<file path="src/rtl/spi_reg_pkg.sv">
// Shared types and constants for the SPI register-map slave.
// Imported by the front end and its synchroniser.
package spi_reg_pkg;

  typedef enum logic [1:0] {
    IDLE,
    CMD,
    DATA
  } state_t;

  localparam int CMD_WR_BIT = 7;
  localparam int BYTE_BITS = 8;
  localparam logic [7:0] ADDR_MASK = 8'h7F;

endpackage

</file>
<file path="src/rtl/spi_sync_edge.sv">
// Multi-flop synchroniser for one asynchronous pin,
// followed by single-clk rise/fall pulse generation.
module spi_sync_edge #(
  parameter int   STAGES  = 2,
  parameter logic RST_VAL = 1'b0
) (
  input  logic clk,
  input  logic rst_n,
  input  logic din,
  output logic sync,
  output logic rise,
  output logic fall
);

  logic [STAGES-1:0] chain;
  logic              prev;

  always_ff @(posedge clk) begin
    if (!rst_n) begin
      chain <= {STAGES{RST_VAL}};
      prev  <= RST_VAL;
    end else begin
      chain <= {chain[STAGES-2:0], din};
      prev  <= chain[STAGES-1];
    end
  end

  assign sync = chain[STAGES-1];
  assign rise = sync & ~prev;
  assign fall = ~sync & prev;

endmodule

</file>
<file path="src/rtl/spi_reg_slave.sv">
// SPI mode-0 slave: command byte sets addr and direction,
// data bytes write via wr_stb and read back rd_data on MISO.
module spi_reg_slave #(
  parameter int SYNC_STAGES = 2,
  parameter bit AUTO_INC    = 1'b1
) (
  input  logic       clk,
  input  logic       rst_n,
  input  logic       sck,
  input  logic       cs_n,
  input  logic       mosi_in,
  output logic       miso,
  output logic       miso_oe,
  input  logic [7:0] rd_data,
  output logic [7:0] addr,
  output logic [7:0] mosi,
  output logic       wr_stb,
  output logic       rd_stb,
  output logic       busy
);

  import spi_reg_pkg::*;

  localparam int FW = $clog2(SYNC_STAGES + 1);
  localparam logic [FW-1:0] FLUSH = FW'(SYNC_STAGES);
  localparam logic [2:0] LAST = 3'(BYTE_BITS - 1);

  logic sck_lvl, sck_rise, sck_fall;
  logic cs_lvl, cs_rise, cs_fall;
  logic [SYNC_STAGES-1:0] mosi_chain;
  logic mosi_s;
  logic [FW-1:0] flush;
  logic armed;

  state_t state_q, state_d;
  logic [2:0] cnt_q, cnt_d;
  logic [6:0] rx_q, rx_d;
  logic [7:0] rx_nxt;
  logic [7:0] tx_q, tx_d;
  logic [7:0] addr_d, mosi_d;
  logic wrm_q, wrm_d;
  logic wr_d, rd_d;
  logic inc_q, inc_d;

  spi_sync_edge #(
    .STAGES (SYNC_STAGES),
    .RST_VAL(1'b0)
  ) u_sck (
    .clk  (clk),
    .rst_n(rst_n),
    .din  (sck),
    .sync (sck_lvl),
    .rise (sck_rise),
    .fall (sck_fall)
  );

  spi_sync_edge #(
    .STAGES (SYNC_STAGES),
    .RST_VAL(1'b1)
  ) u_cs (
    .clk  (clk),
    .rst_n(rst_n),
    .din  (cs_n),
    .sync (cs_lvl),
    .rise (cs_rise),
    .fall (cs_fall)
  );

  assign mosi_s = mosi_chain[SYNC_STAGES-1];

  // A frame may only start from a bus seen idle after reset,
  // so a select held low across reset is never resumed.
  always_ff @(posedge clk) begin
    if (!rst_n) begin
      mosi_chain <= '0;
      flush      <= '0;
      armed      <= 1'b0;
    end else begin
      mosi_chain <= {mosi_chain[SYNC_STAGES-2:0], mosi_in};
      if (flush != FLUSH)
        flush <= flush + FW'(1);
      if (flush == FLUSH && cs_lvl && !sck_lvl)
        armed <= 1'b1;
    end
  end

  always_ff @(posedge clk) begin
    if (!rst_n) begin
      state_q <= IDLE;
      cnt_q   <= '0;
      rx_q    <= '0;
      tx_q    <= '0;
      addr    <= '0;
      mosi    <= '0;
      wrm_q   <= 1'b0;
      wr_stb  <= 1'b0;
      rd_stb  <= 1'b0;
      inc_q   <= 1'b0;
    end else begin
      state_q <= state_d;
      cnt_q   <= cnt_d;
      rx_q    <= rx_d;
      tx_q    <= tx_d;
      addr    <= addr_d;
      mosi    <= mosi_d;
      wrm_q   <= wrm_d;
      wr_stb  <= wr_d;
      rd_stb  <= rd_d;
      inc_q   <= inc_d;
    end
  end

  always_comb begin
    state_d = state_q;
    cnt_d   = cnt_q;
    rx_d    = rx_q;
    tx_d    = tx_q;
    addr_d  = addr;
    mosi_d  = mosi;
    wrm_d   = wrm_q;
    wr_d    = 1'b0;
    rd_d    = 1'b0;
    inc_d   = 1'b0;
    rx_nxt  = {rx_q, mosi_s};
    // increment lands the clk after the write slot
    if (inc_q)
      addr_d = (addr + 8'd1) & ADDR_MASK;
    if (cs_rise) begin
      state_d = IDLE;
      cnt_d   = '0;
    end else begin
      unique case (state_q)
        IDLE: begin
          if (cs_fall && armed) begin
            state_d = CMD;
            cnt_d   = '0;
            rx_d    = '0;
            tx_d    = '0;
          end
        end
        CMD: begin
          if (sck_rise) begin
            rx_d  = rx_nxt[6:0];
            cnt_d = cnt_q + 3'd1;
            if (cnt_q == LAST) begin
              state_d = DATA;
              cnt_d   = '0;
              addr_d  = rx_nxt & ADDR_MASK;
              wrm_d   = rx_nxt[CMD_WR_BIT];
            end
          end
        end
        DATA: begin
          if (sck_fall) begin
            if (cnt_q == '0) begin
              tx_d = rd_data;
              rd_d = 1'b1;
            end else begin
              tx_d = {tx_q[6:0], 1'b0};
            end
          end
          if (sck_rise) begin
            rx_d  = rx_nxt[6:0];
            cnt_d = cnt_q + 3'd1;
            if (cnt_q == LAST) begin
              cnt_d = '0;
              inc_d = AUTO_INC;
              if (wrm_q) begin
                mosi_d = rx_nxt;
                wr_d   = 1'b1;
              end
            end
          end
        end
        default: state_d = IDLE;
      endcase
    end
  end

  assign miso    = tx_q[7];
  assign busy    = (state_q != IDLE);
  assign miso_oe = busy;

endmodule

</file>
<file path="config.mk">
export PLATFORM = ihp-sg13g2
export DESIGN_NAME = spi_reg_slave
export DESIGN_NICKNAME = d
export VERILOG_FILES = /design/src/rtl/spi_reg_pkg.sv /design/src/rtl/spi_sync_edge.sv /design/src/rtl/spi_reg_slave.sv
export SDC_FILE = /design/constraint.sdc
export NUM_CORES = 1
export LEC_CHECK = 0
export ABC_AREA = 1
export BUFFER_PORTS_ARGS = -buffer_cell sg13g2_buf_2
export CAP_MARGIN = 20
export CELL_PAD_IN_SITES_DETAIL_PLACEMENT = 0
export CELL_PAD_IN_SITES_GLOBAL_PLACEMENT = 1
export CORE_MARGIN = 20
export CORE_UTILIZATION = 35
export DETAILED_ROUTE_END_ITERATION = 16
export PLACE_DENSITY_LB_ADDON = 0.1
export SYNTH_ARGS = -nofsm -noshare
export SYNTH_HDL_FRONTEND = slang
export SYNTH_SLANG_ARGS = --single-unit
</file>
<file path="constraint.sdc">
create_clock -name clk -period 1.8 [get_ports clk]
set_input_delay 0.09 -clock clk [delete_from_list [all_inputs] [get_ports clk]]
set_output_delay 0.09 -clock clk [all_outputs]
set_load 0.02 [all_outputs]
</file>
==> flow_metrics.env, run 1 <==
export IMPL_power_mw=2.095
export IMPL_maxCapViolations=0
export IMPL_grt_use_total_pct=4.375
export IMPL_ant_nets=0
export IMPL_pre_cts_slack_ns=0.5649
export IMPL_hold_path_class="input port to flip-flop"
export IMPL_grt_pass1_vias=1940
export IMPL_tap_cells=0
export IMPL_finalWorstSetupSlack_ns=0.5636
export IMPL_synthSimpleGateAreaFrac_pct=22.33
export IMPL_slowest_delay_ns=0.23
export IMPL_max_freq_mhz=808.8
export IMPL_cp_max_fo=8
export IMPL_gp_congestion=0.4773
export IMPL_num_nets_final=395
export IMPL_finalCritPeriodShare_pct=68.69
export IMPL_setup_violations=0
export IMPL_drive_gt1_share_pct=18.44
export IMPL_synth_distinct_cells=28
export IMPL_path_cells="inv_2 -> nor2_2 -> o21ai_1 -> nand2_2 -> inv_2 -> nor2_2 -> buf_1 -> nand2_1 -> nand2_1 -> nor2_1"
export IMPL_syn_area_per_cell_sq_um=16.08
export IMPL_dpl_hpwl_mm=5.574
export IMPL_grt_max_degree=9
export IMPL_die_h_um=154.0
export IMPL_fin_skew_ns=0.009137
export IMPL_period_needed_ns=1.236
export IMPL_cp_start_kind="flip-flop"
export IMPL_hold_violations=0
export IMPL_post_cts_setup_buffers=0
export IMPL_slew_viol_final=0
export IMPL_wl_per_cell_um=18.74
export IMPL_peakVddDrop_v=0.006074
export IMPL_rsz0062_at_grt="false"
export IMPL_syn2layout_area_growth_pct=17.26
export IMPL_numCtsBuffers=9
export IMPL_n_antenna_cell=0
export IMPL_antenna_found_initial=0
export IMPL_cts_buffer_depth=2
export IMPL_io_buffers=33
export IMPL_cts_tree="done"
export IMPL_routed_via_count=1846
export IMPL_cp_end_kind="flip-flop"
export IMPL_ys_seq_elements=51
export IMPL_outcome="complete, no violations"
export IMPL_utilization_pct=42.79
export IMPL_drt_initial_drc_count=58
export IMPL_synth_compound_area_share_pct=11.84
export IMPL_synth_xor_xnor_area_share_pct=1.595
export IMPL_core_sq_um=12470
export IMPL_num_rows=29
export IMPL_hold_ws_ns=0.04727
export IMPL_syn_area_sq_um=4551
export IMPL_clock_sinks=51
export IMPL_fp_dieW_um=154.0
export IMPL_die_area_sq_um=23720
export IMPL_worstSetupPathType="flip-flop to flip-flop"
export IMPL_overflow=0
export IMPL_synthCells=283
export IMPL_cts_clk_slew_worst_paths_ns=0.05
export IMPL_cts_root_buf="buf_4"
export IMPL_clock_latency_ns=0.24
export IMPL_nFillCells=805
export IMPL_drtPass1Iterations=4
export IMPL_io_pin_count=34
export IMPL_routed_via_density=4.795
export IMPL_grt_pass1_wl_mm=11.58
export IMPL_ys_seq_area_share_pct=54.90
export IMPL_worstPathRequired_ns=1.93
export IMPL_synthMuxAreaShare_pct=0
export IMPL_yosysWarnings=1
export IMPL_drc_errors=0
export IMPL_p_per_area_nw_per_um2=392.5
export IMPL_cpMaxStageDelayCell="dfrbpq_1"
export IMPL_power_leakage_nw=458.4
export IMPL_worstMarginPinSlew_ns=0.2957
export IMPL_setup_tns_ns=0
export IMPL_synth_comb_area_leader="simple AND/OR/NAND/NOR gates"
export IMPL_slew_headroom_pct=88.21
export IMPL_h_tree_depth=3
export IMPL_cp_arrival_ns=1.36
export IMPL_postRouteWirelength_mm=7.215
export IMPL_initial_core_util_pct=36.49
export IMPL_drv_fanout=0
-- logic make-up (layout without fill, tap and decap cells) --
logic type | count (synthesis) | in the layout
buffers and inverters | 51 | 103
xor gates and xnor gates | 5 | 5
and+or+nand+nor | 116 | 116
AOI/OAI and AO/OA | 59 | 59
other | 1 | 51
DFF | 51 | 51
-- timing repair --
| action | CTS | global route |
|---|---|---|
| hold endpoints to repair | 3 | 0 |
| gates resized for setup | 0 | 0 |
| hold buffers | 3 | 0 |
-- final cells by class --
| type | count | area, sq um | share of cell area, % |
|---|---|---|---|
| inverter | 37 | 217.7 | 4.080 |
| clock buffer | 9 | 130.6 | 2.448 |
| sequential | 51 | 2498 | 46.82 |
| timing repair buffer | 52 | 464.5 | 8.705 |
| clock inverter | 5 | 27.22 | 0.5100 |
| tie | 51 | 370.1 | 6.936 |
| multi-input combinational | 180 | 1628 | 30.50 |
-- power by group --
part           internal, mW  total, mW  switching [mW]
Combinational        0.0379     0.0886          0.0507
Clock                 0.193      0.447           0.253
Sequential             1.55       1.56          0.0112
Total                  1.78       2.09           0.315
-- synth_stat cells --
| library cell | n | area, sq um |
|---|---|---|
| nand3_1 | 3 | 27.22 |
| buf_2 | 5 | 45.36 |
| and2_1 | 1 | 9.072 |
| inv_1 | 32 | 174.2 |
| nand3b_1 | 2 | 25.40 |
| nor2b_1 | 9 | 81.65 |
| nor4_1 | 1 | 10.89 |
| nor3_2 | 1 | 16.33 |
| inv_4 | 2 | 21.77 |
| nand2_2 | 11 | 119.8 |
| a21oi_1 | 39 | 353.8 |
| nor3_1 | 7 | 63.50 |
| tiehi | 1 | 7.258 |
| nand2b_1 | 11 | 99.79 |
| nor2_1 | 16 | 116.1 |
| dfrbpq_1 | 51 | 2498 |
| xnor2_1 | 4 | 58.06 |
| a21o_1 | 1 | 12.70 |
| inv_2 | 3 | 21.77 |
| nand2_1 | 40 | 290.3 |
| xor2_1 | 1 | 14.52 |
| o21ai_1 | 19 | 172.4 |
| nand2b_2 | 1 | 14.52 |
| nand4_1 | 2 | 21.77 |
| buf_1 | 3 | 21.77 |
| buf_4 | 1 | 14.52 |
| nor2_2 | 11 | 119.8 |
| buf_8 | 5 | 117.9 |
-- flip-flops by register name, summed over array words and instances, names as in the netlist, 2 cells and up --
signal and cells:
cnt_q 3, addr 8, u_cs.chain 2, tx_q 8
rx_q 7, state_q 2, mosi 8, u_sck.chain 2
flush 2, mosi_chain 2
-- worst max-delay path: cells and delay by family (launching register included) --
kind | cells | cell delay (ns)
buf+inv | 3 | 0.31
flops | 1 | 0.23
compound gates | 1 | 0.12
simple gates | 6 | 0.47
-- worst paths after layout --
check / slack (ns) / startpoint / cells after the start / to
worst max-delay path: 0.56 / state_q[0]$_SDFFE_PP0P_ / 10 / rx_q[1]$_SDFFE_PN0P_
worst min-delay path: 0.05 / rst_n / 3 / rx_q[0]$_SDFFE_PN0P_
worst max register to register: 0.56 / state_q[0]$_SDFFE_PP0P_ / 10 / rx_q[1]$_SDFFE_PN0P_
worst min register to register: 0.26 / mosi_chain[0]$_SDFF_PN0_ / 2 / mosi_chain[1]$_SDFF_PN0_
-- per-stage QoR --
| stage | instances | instance area (sq um) |
|---|---|---|
| 2_1_floorplan | 333 | 4913 |
| 3_3_place_gp | 368 | 5129 |
| 3_5_place_dp | 368 | 5129 |
| 4_1_cts | 385 | 5336 |
| 5_1_grt | 385 | 5336 |
| 6_report | 385 | 5336 |
-- placed cells by master (no fill, tap or decap), drive strengths merged --
cell type and count:
a21o 1, a21oi 39, and2 1, buf 58, dfrbpq 51, dlygate4sd3 3, inv 42, nand2 51
nand2b 12, nand3 3, nand3b 2, nand4 2, nor2 27, nor2b 9, nor3 8, nor4 1
o21ai 19, tiehi 51, xnor2 4, xor2 1
-- routing by layer --
layer / share of wire [%] / track usage, % / wire length (um)
Metal5: 0 / 0 / 0
Metal4: 0.71 / 0 / 51
Metal3: 48 / 7.673 / 3459
Metal2: 51 / 10.09 / 3703
Note: power is estimated with default switching activity, not from simulation.
==> run 2, diff against run 1 <==
ABC_AREA = 0   (was 1)
clock period = 1 ns   (was 1.8 ns; I/O delays follow)
==> run 2 against run 1 <==
Die area fell by 1.5%. Core utilization rose by 3.8 points. Synthesized area fell by 2.0%. Fmax rose by 28%. Critical path type unchanged. Critical endpoint is now rx_q[3]$_SDFFE_PN0P_. Largest power group unchanged.
==> flow_metrics.env, run 2 <==
export IMPL_outcome="complete, no violations"
export IMPL_postRouteWirelength_mm=7.689
export IMPL_fin_skew_ns=0.005301
export IMPL_tap_cells=0
export IMPL_cp_start_kind="flip-flop"
export IMPL_clock_latency_ns=0.24
export IMPL_placed_cells=361
export IMPL_cts_tree="done"
export IMPL_grt_pass1_wl_mm=12.52
export IMPL_die_area_sq_um=23370
export IMPL_ant_nets=0
export IMPL_max_freq_mhz=1033
export IMPL_finalCritPeriodShare_pct=96.80
export IMPL_routed_via_count=1954
export IMPL_nFillCells=745
export IMPL_num_rows=29
export IMPL_synth_most_common_cell="dfrbpq_1"
export IMPL_worstMarginPinSlew_ns=0.1849
export IMPL_drive_gt1_share_pct=20.16
export IMPL_io_pin_count=34
export IMPL_period_needed_ns=0.9680
export IMPL_setup_violations=0
export IMPL_ys_top_cells_by_count="dfrbpq_1 (51), nand2_1 (32), o21ai_1 (25), nand3_1 (22), a21oi_1 (17)"
export IMPL_overflow=0
export IMPL_routed_via_density=5.049
export IMPL_cp_end_kind="flip-flop"
export IMPL_wl_per_cell_um=19.87
export IMPL_n_antenna_cell=0
export IMPL_fp_dieW_um=152.9
export IMPL_antenna_found_initial=0
export IMPL_utilization_pct=46.58
export IMPL_initial_core_util_pct=36.21
export IMPL_die_h_um=152.9
export IMPL_cts_buffer_depth=2
export IMPL_p_per_area_nw_per_um2=651.4
export IMPL_multiInputGateArea_sq_um=1814
export IMPL_hold_violations=0
export IMPL_cts_root_buf="buf_4"
export IMPL_syn2layout_area_growth_pct=28.65
export IMPL_dpl_hpwl_mm=5.790
export IMPL_yosys_most_used_dff="dfrbpq_1"
export IMPL_power_mw=3.736
export IMPL_worstPathRequired_ns=1.10
export IMPL_drt_metal2_wl_mm=4.007
export IMPL_setup_tns_ns=0
export IMPL_rsz0062_at_grt="true"
export IMPL_yosysWarnings=1
export IMPL_cts_clk_slew_worst_paths_ns=0.05
export IMPL_dr_wl_metal4_um=27
export IMPL_power_leakage_nw=437.5
export IMPL_grt_use_total_pct=4.685
export IMPL_final_cell_mix="tiehi (51), dfrbpq_1 (48), buf_2 (40), buf_1 (38), nand2_1 (31)"
export IMPL_num_nets_final=397
export IMPL_slew_viol_final=0
export IMPL_peakVddDrop_v=0.009060
export IMPL_io_buffers=33
export IMPL_ys_seq_elements=51
export IMPL_slew_headroom_pct=92.63
export IMPL_post_synth_top_area_cell="dfrbpq_1"
export IMPL_cpMaxStageDelayCell="and4_2"
export IMPL_drt_initial_drc_count=79
export IMPL_netlist_top_cells_area="dfrbpq_1 (56%), nand2_1 (5.2%), o21ai_1 (5.1%), mux2_1 (4.5%), nand3_1 (4.5%)"
export IMPL_clock_sinks=51
export IMPL_cp_top_family="simple AND/OR/NAND/NOR gates"
export IMPL_synthCells=248
export IMPL_hold_path_class="input port to flip-flop"
export IMPL_final_common_cell="tiehi"
export IMPL_cp_max_fo=7
export IMPL_drv_fanout=0
export IMPL_reg_top3="addr (8), mosi (8), tx_q (8)"
export IMPL_gp_congestion=0.4777
export IMPL_ys_seq_area_share_pct=56.04
export IMPL_core_sq_um=12310
export IMPL_maxCapViolations=0
export IMPL_synth_distinct_cells=30
export IMPL_wl_metal3_mm=3.654
export IMPL_path_buf_inv=1
export IMPL_grt_max_degree=9
export IMPL_h_tree_depth=3
export IMPL_worstSetupPathType="flip-flop to flip-flop"
export IMPL_path_cells="xor2_1 -> buf_2 -> and4_2 -> nand2_1 -> o21ai_1"
export IMPL_synth_top_area_share_pct=56.04
export IMPL_regArea_sq_um=2504
export IMPL_numCtsBuffers=9
export IMPL_syn_area_sq_um=4458
export IMPL_drc_errors=0
export IMPL_slowest_delay_ns=0.25
export IMPL_final_cells=387
export IMPL_cp_arrival_ns=1.07
export IMPL_syn_area_per_cell_sq_um=17.98
export IMPL_drtPass1Iterations=4
export IMPL_grt_pass1_vias=2149
## run 2: cell count changes after synthesis, sizes merged, moves of 6 or more
cell	previous run	this run
nand2	51	32
nand3	3	22
nor2	27	7
inv	37	3
o21ai	19	25
a21oi	39	19
mux2	0	11
and2	1	13
## run 2: layout make-up
cell class / instances / area share, %
Sequential cell: 51 / 43.66
Multi-Input combinational cell: 178 / 31.64
Timing Repair Buffer: 90 / 15.22
Tie cell: 51 / 6.454
Clock buffer: 9 / 2.278
Clock inverter: 5 / 0.4745
Inverter: 3 / 0.2847
## run 2: cells by family after synthesis
group | synth area share, %
mux | 4.477
flops | 56.04
compound gates | 9.727
simple gates | 23.00
xor+xnor | 2.605
other cells | 0.1628
buf+inv | 3.989
## run 2: per-stage QoR
stage	setup WS, ns	hold WS, ns	area, sq um
5_1_grt	-0.03565	0.004713	5735
4_1_cts	0.001166	0.01346	5572
3_3_place_gp	-0.04491	0.2076	5352
2_1_floorplan	0.03047	0.1413	4821
6_report	0.03200	0.02329	5735
3_5_place_dp	-0.01842	0.2099	5352
## run 2: metal layers
layer	global-route usage [%]	share of wire [%]	vias to the layer above
Metal1	-	-	1117
Metal2	10.90	52	831
Metal3	8.143	48	6
Metal4	0	0.35	0
Metal5	0	0	-
## run 2: repair_timing
action / 4_1_cts / 5_1_grt
setup buffers: 0 / 9
pin swaps: 1 / 18
hold buffers: 3 / 0
resized for setup: 5 / 20
endpoints found under the setup margin: 15 / 34
hold endpoints to repair: 3 / 0
## run 2: worst paths after layout
path	cells after the start	to	slack, ns	from
setup / recovery	5	rx_q[3]$_SDFFE_PN0P_	0.03	state_q[0]$_SDFFE_PP0P_
hold / removal	2	u_sck.prev$_SDFF_PN0_	0.02	rst_n
setup reg to reg	5	rx_q[3]$_SDFFE_PN0P_	0.03	state_q[0]$_SDFFE_PP0P_
hold reg to reg	1	mosi_chain[1]$_SDFF_PN0_	0.27	mosi_chain[0]$_SDFF_PN0_
## run 2: worst reg2reg max path: cells and delay by family (launching register included)
family          cells  stage delay (ns)
simple gates        2             0.33
flops               1             0.23
buf+inv             1             0.12
xor+xnor            1             0.11
compound gates      1             0.05
## run 2: where the power goes
part	switching, mW	internal, mW	total [mW]
clock network	0.451	0.347	0.799
registers	0.0147	2.78	2.79
logic	0.0765	0.0700	0.147
==> run 3, diff against run 2 <==
SETUP_SLACK_MARGIN = 0.1   (was not set)
==> run 3 against run 2 <==
Clock power is 3% higher. Critical endpoint is now mosi[5]$_SDFFE_PN0P_. Sequential cell count stayed put. Die area stayed put. First-iteration DRC count is 10% higher. Clock skew is 0.00058 ns higher. Register-to-register slack hardly changed. Critical path depth stayed put. Cell count stayed put. Largest cell class unchanged. Combinational power is 6% higher. Sequential share of layout area is 1.5 points lower. Critical path type unchanged. Via count is 0.10% lower. Core utilization is 1.9 points higher.
==> flow_metrics.env, run 3 (same netlist as run 2, synthesis figures left out) <==
export IMPL_cp_end_kind="flip-flop"
export IMPL_multiInputGateArea_sq_um=1892
export IMPL_cp_arrival_ns=1.07
export IMPL_overflow=0
export IMPL_r2r_slack_ns=0.04
export IMPL_finalCritPeriodShare_pct=95.99
export IMPL_ant_nets=0
export IMPL_hold_violations=0
export IMPL_slew_viol_final=0
export IMPL_die_area_sq_um=23370
export IMPL_final_cell_mix="tiehi (51), dfrbpq_1 (42), buf_2 (42), buf_1 (30), o21ai_1 (25)"
export IMPL_setup_tns_ns=0
export IMPL_grt_max_degree=9
export IMPL_power_leakage_nw=425.9
export IMPL_peakVddDrop_v=0.01220
export IMPL_wl_per_cell_um=20.16
export IMPL_max_freq_mhz=1042
export IMPL_setup_violations=0
export IMPL_io_pin_count=34
export IMPL_cp_top_family="simple AND/OR/NAND/NOR gates"
export IMPL_drv_fanout=0
export IMPL_numCtsBuffers=9
export IMPL_rsz0062_at_grt="true"
export IMPL_fin_skew_ns=0.005881
export IMPL_worstPathRequired_ns=1.11
export IMPL_fp_dieW_um=152.9
export IMPL_drtPass1Iterations=4
export IMPL_place_area_sq_um=5389
export IMPL_grt_pass1_wl_mm=12.32
export IMPL_io_buffers=33
export IMPL_clock_latency_ns=0.24
export IMPL_clock_sinks=51
export IMPL_period_needed_ns=0.9599
export IMPL_path_buf_inv=1
export IMPL_regArea_sq_um=2515
export IMPL_final_cells=387
export IMPL_maxCapViolations=0
export IMPL_worst_path_stages=5
export IMPL_postRouteWirelength_mm=7.802
export IMPL_routed_via_count=1952
export IMPL_num_rows=29
export IMPL_grt_pass1_vias=2048
export IMPL_grt_use_total_pct=4.660
export IMPL_syn2layout_area_growth_pct=33.90
export IMPL_cts_clk_slew_worst_paths_ns=0.05
export IMPL_final_area_sq_um=5969
export IMPL_cts_root_buf="buf_4"
export IMPL_dpl_hpwl_mm=5.768
export IMPL_hold_depth=4
export IMPL_outcome="complete, no violations"
export IMPL_tap_cells=0
export IMPL_cts_buffer_depth=2
export IMPL_slowest_delay_ns=0.19
export IMPL_worstMarginPinSlew_ns=0.1833
export IMPL_reg_top3="addr (8), mosi (8), tx_q (8)"
export IMPL_routed_via_density=5.044
export IMPL_path_cells="nor2b_2 -> and3_1 -> buf_8 -> nand3_1 -> a21oi_1"
export IMPL_nFillCells=738
export IMPL_antenna_found_initial=0
export IMPL_die_h_um=152.9
export IMPL_gp_congestion=0.4779
export IMPL_cts_tree="done"
export IMPL_final_common_cell="tiehi"
export IMPL_cpMaxStageDelayCell="dfrbpq_1"
export IMPL_slew_headroom_pct=92.69
export IMPL_n_antenna_cell=0
export IMPL_cp_max_fo=8
export IMPL_core_sq_um=12310
export IMPL_hold_ws_ns=0.08025
export IMPL_r2r_worst_path_cells=5
export IMPL_cp_start_kind="flip-flop"
export IMPL_num_nets_final=395
export IMPL_worstSetupPathType="flip-flop to flip-flop"
export IMPL_placed_cells=354
export IMPL_hold_path_class="input port to flip-flop"
export IMPL_initial_core_util_pct=36.21
export IMPL_drt_initial_drc_count=87
export IMPL_h_tree_depth=3
export IMPL_drc_errors=0
export IMPL_drive_gt1_share_pct=27.65
export IMPL_p_per_area_nw_per_um2=631.2
run 3: changes by cell type in the layout (fill, tap and decap cells not counted), moves of 3 or more:
| cell | change |
|---|---|
| nor3_2 | +5 |
| a21oi_1 | -3 |
| nand2_1 | -8 |
| a21oi_2 | +3 |
| dfrbpq_1 | -6 |
| dfrbpq_2 | +6 |
| nand2_2 | +8 |
| buf_1 | -8 |
| nor3_1 | -5 |
| buf_8 | +4 |
run 3: layout make-up:
class | instances | area share [%]
Timing Repair Buffer | 88 | 16.81
Tie cell | 51 | 6.201
Multi-Input combinational cell | 178 | 31.70
Clock buffer | 11 | 2.432
Inverter | 3 | 0.2736
Clock inverter | 5 | 0.4559
Sequential cell | 51 | 42.13
run 3: path summary, 6_finish.rpt:
check                               to                 startpoint
max               mosi[5]$_SDFFE_PN0P_  u_sck.chain[1]$_SDFF_PN0_
max reg2reg       mosi[5]$_SDFFE_PN0P_  u_sck.chain[1]$_SDFF_PN0_
min reg2reg  u_sck.chain[1]$_SDFF_PN0_  u_sck.chain[0]$_SDFF_PN0_
min               tx_q[4]$_SDFFE_PN0P_                 rd_data[4]
run 3: layer usage:
metal   routed length, um  vias up  global-route usage, %
Metal2               4190      816                  11.68
Metal3               3488       20                  7.325
Metal5                  0        -                      0
Metal1                  -     1116                      -
Metal4                123        0                 0.1754
run 3: power breakdown:
| part | switching, mW | internal, mW |
|---|---|---|
| clock | 0.450 | 0.369 |
| combinational | 0.0804 | 0.0760 |
| sequential | 0.0143 | 2.78 |
run 3: worst min-delay path, cell delays in order:
cell and delay [ns]:
buf_2 0.06, mux2_1 0.11, nand2_1 0.04, o21ai_1 0.04
run 3: timing repair:
action                                  CTS  global route
hold endpoints to repair                  3             0
setup buffers                             8             6
pin swaps                                21            27
resized for setup                        21            20
hold buffers                              3             0
endpoints found under the setup margin   39            40
run 3: stage by stage:
stage / power [mW] / worst slack [ns] / utilization (%)
2_1_floorplan: 2.914 / 0.03047 / -
3_3_place_gp: 2.957 / -0.03178 / 43.77
3_5_place_dp: 2.958 / -0.03228 / 43.77
4_1_cts: 3.798 / 0.03928 / 47.05
5_1_grt: 3.895 / -0.03854 / 48.48
6_report: 3.768 / 0.04008 / 48.48
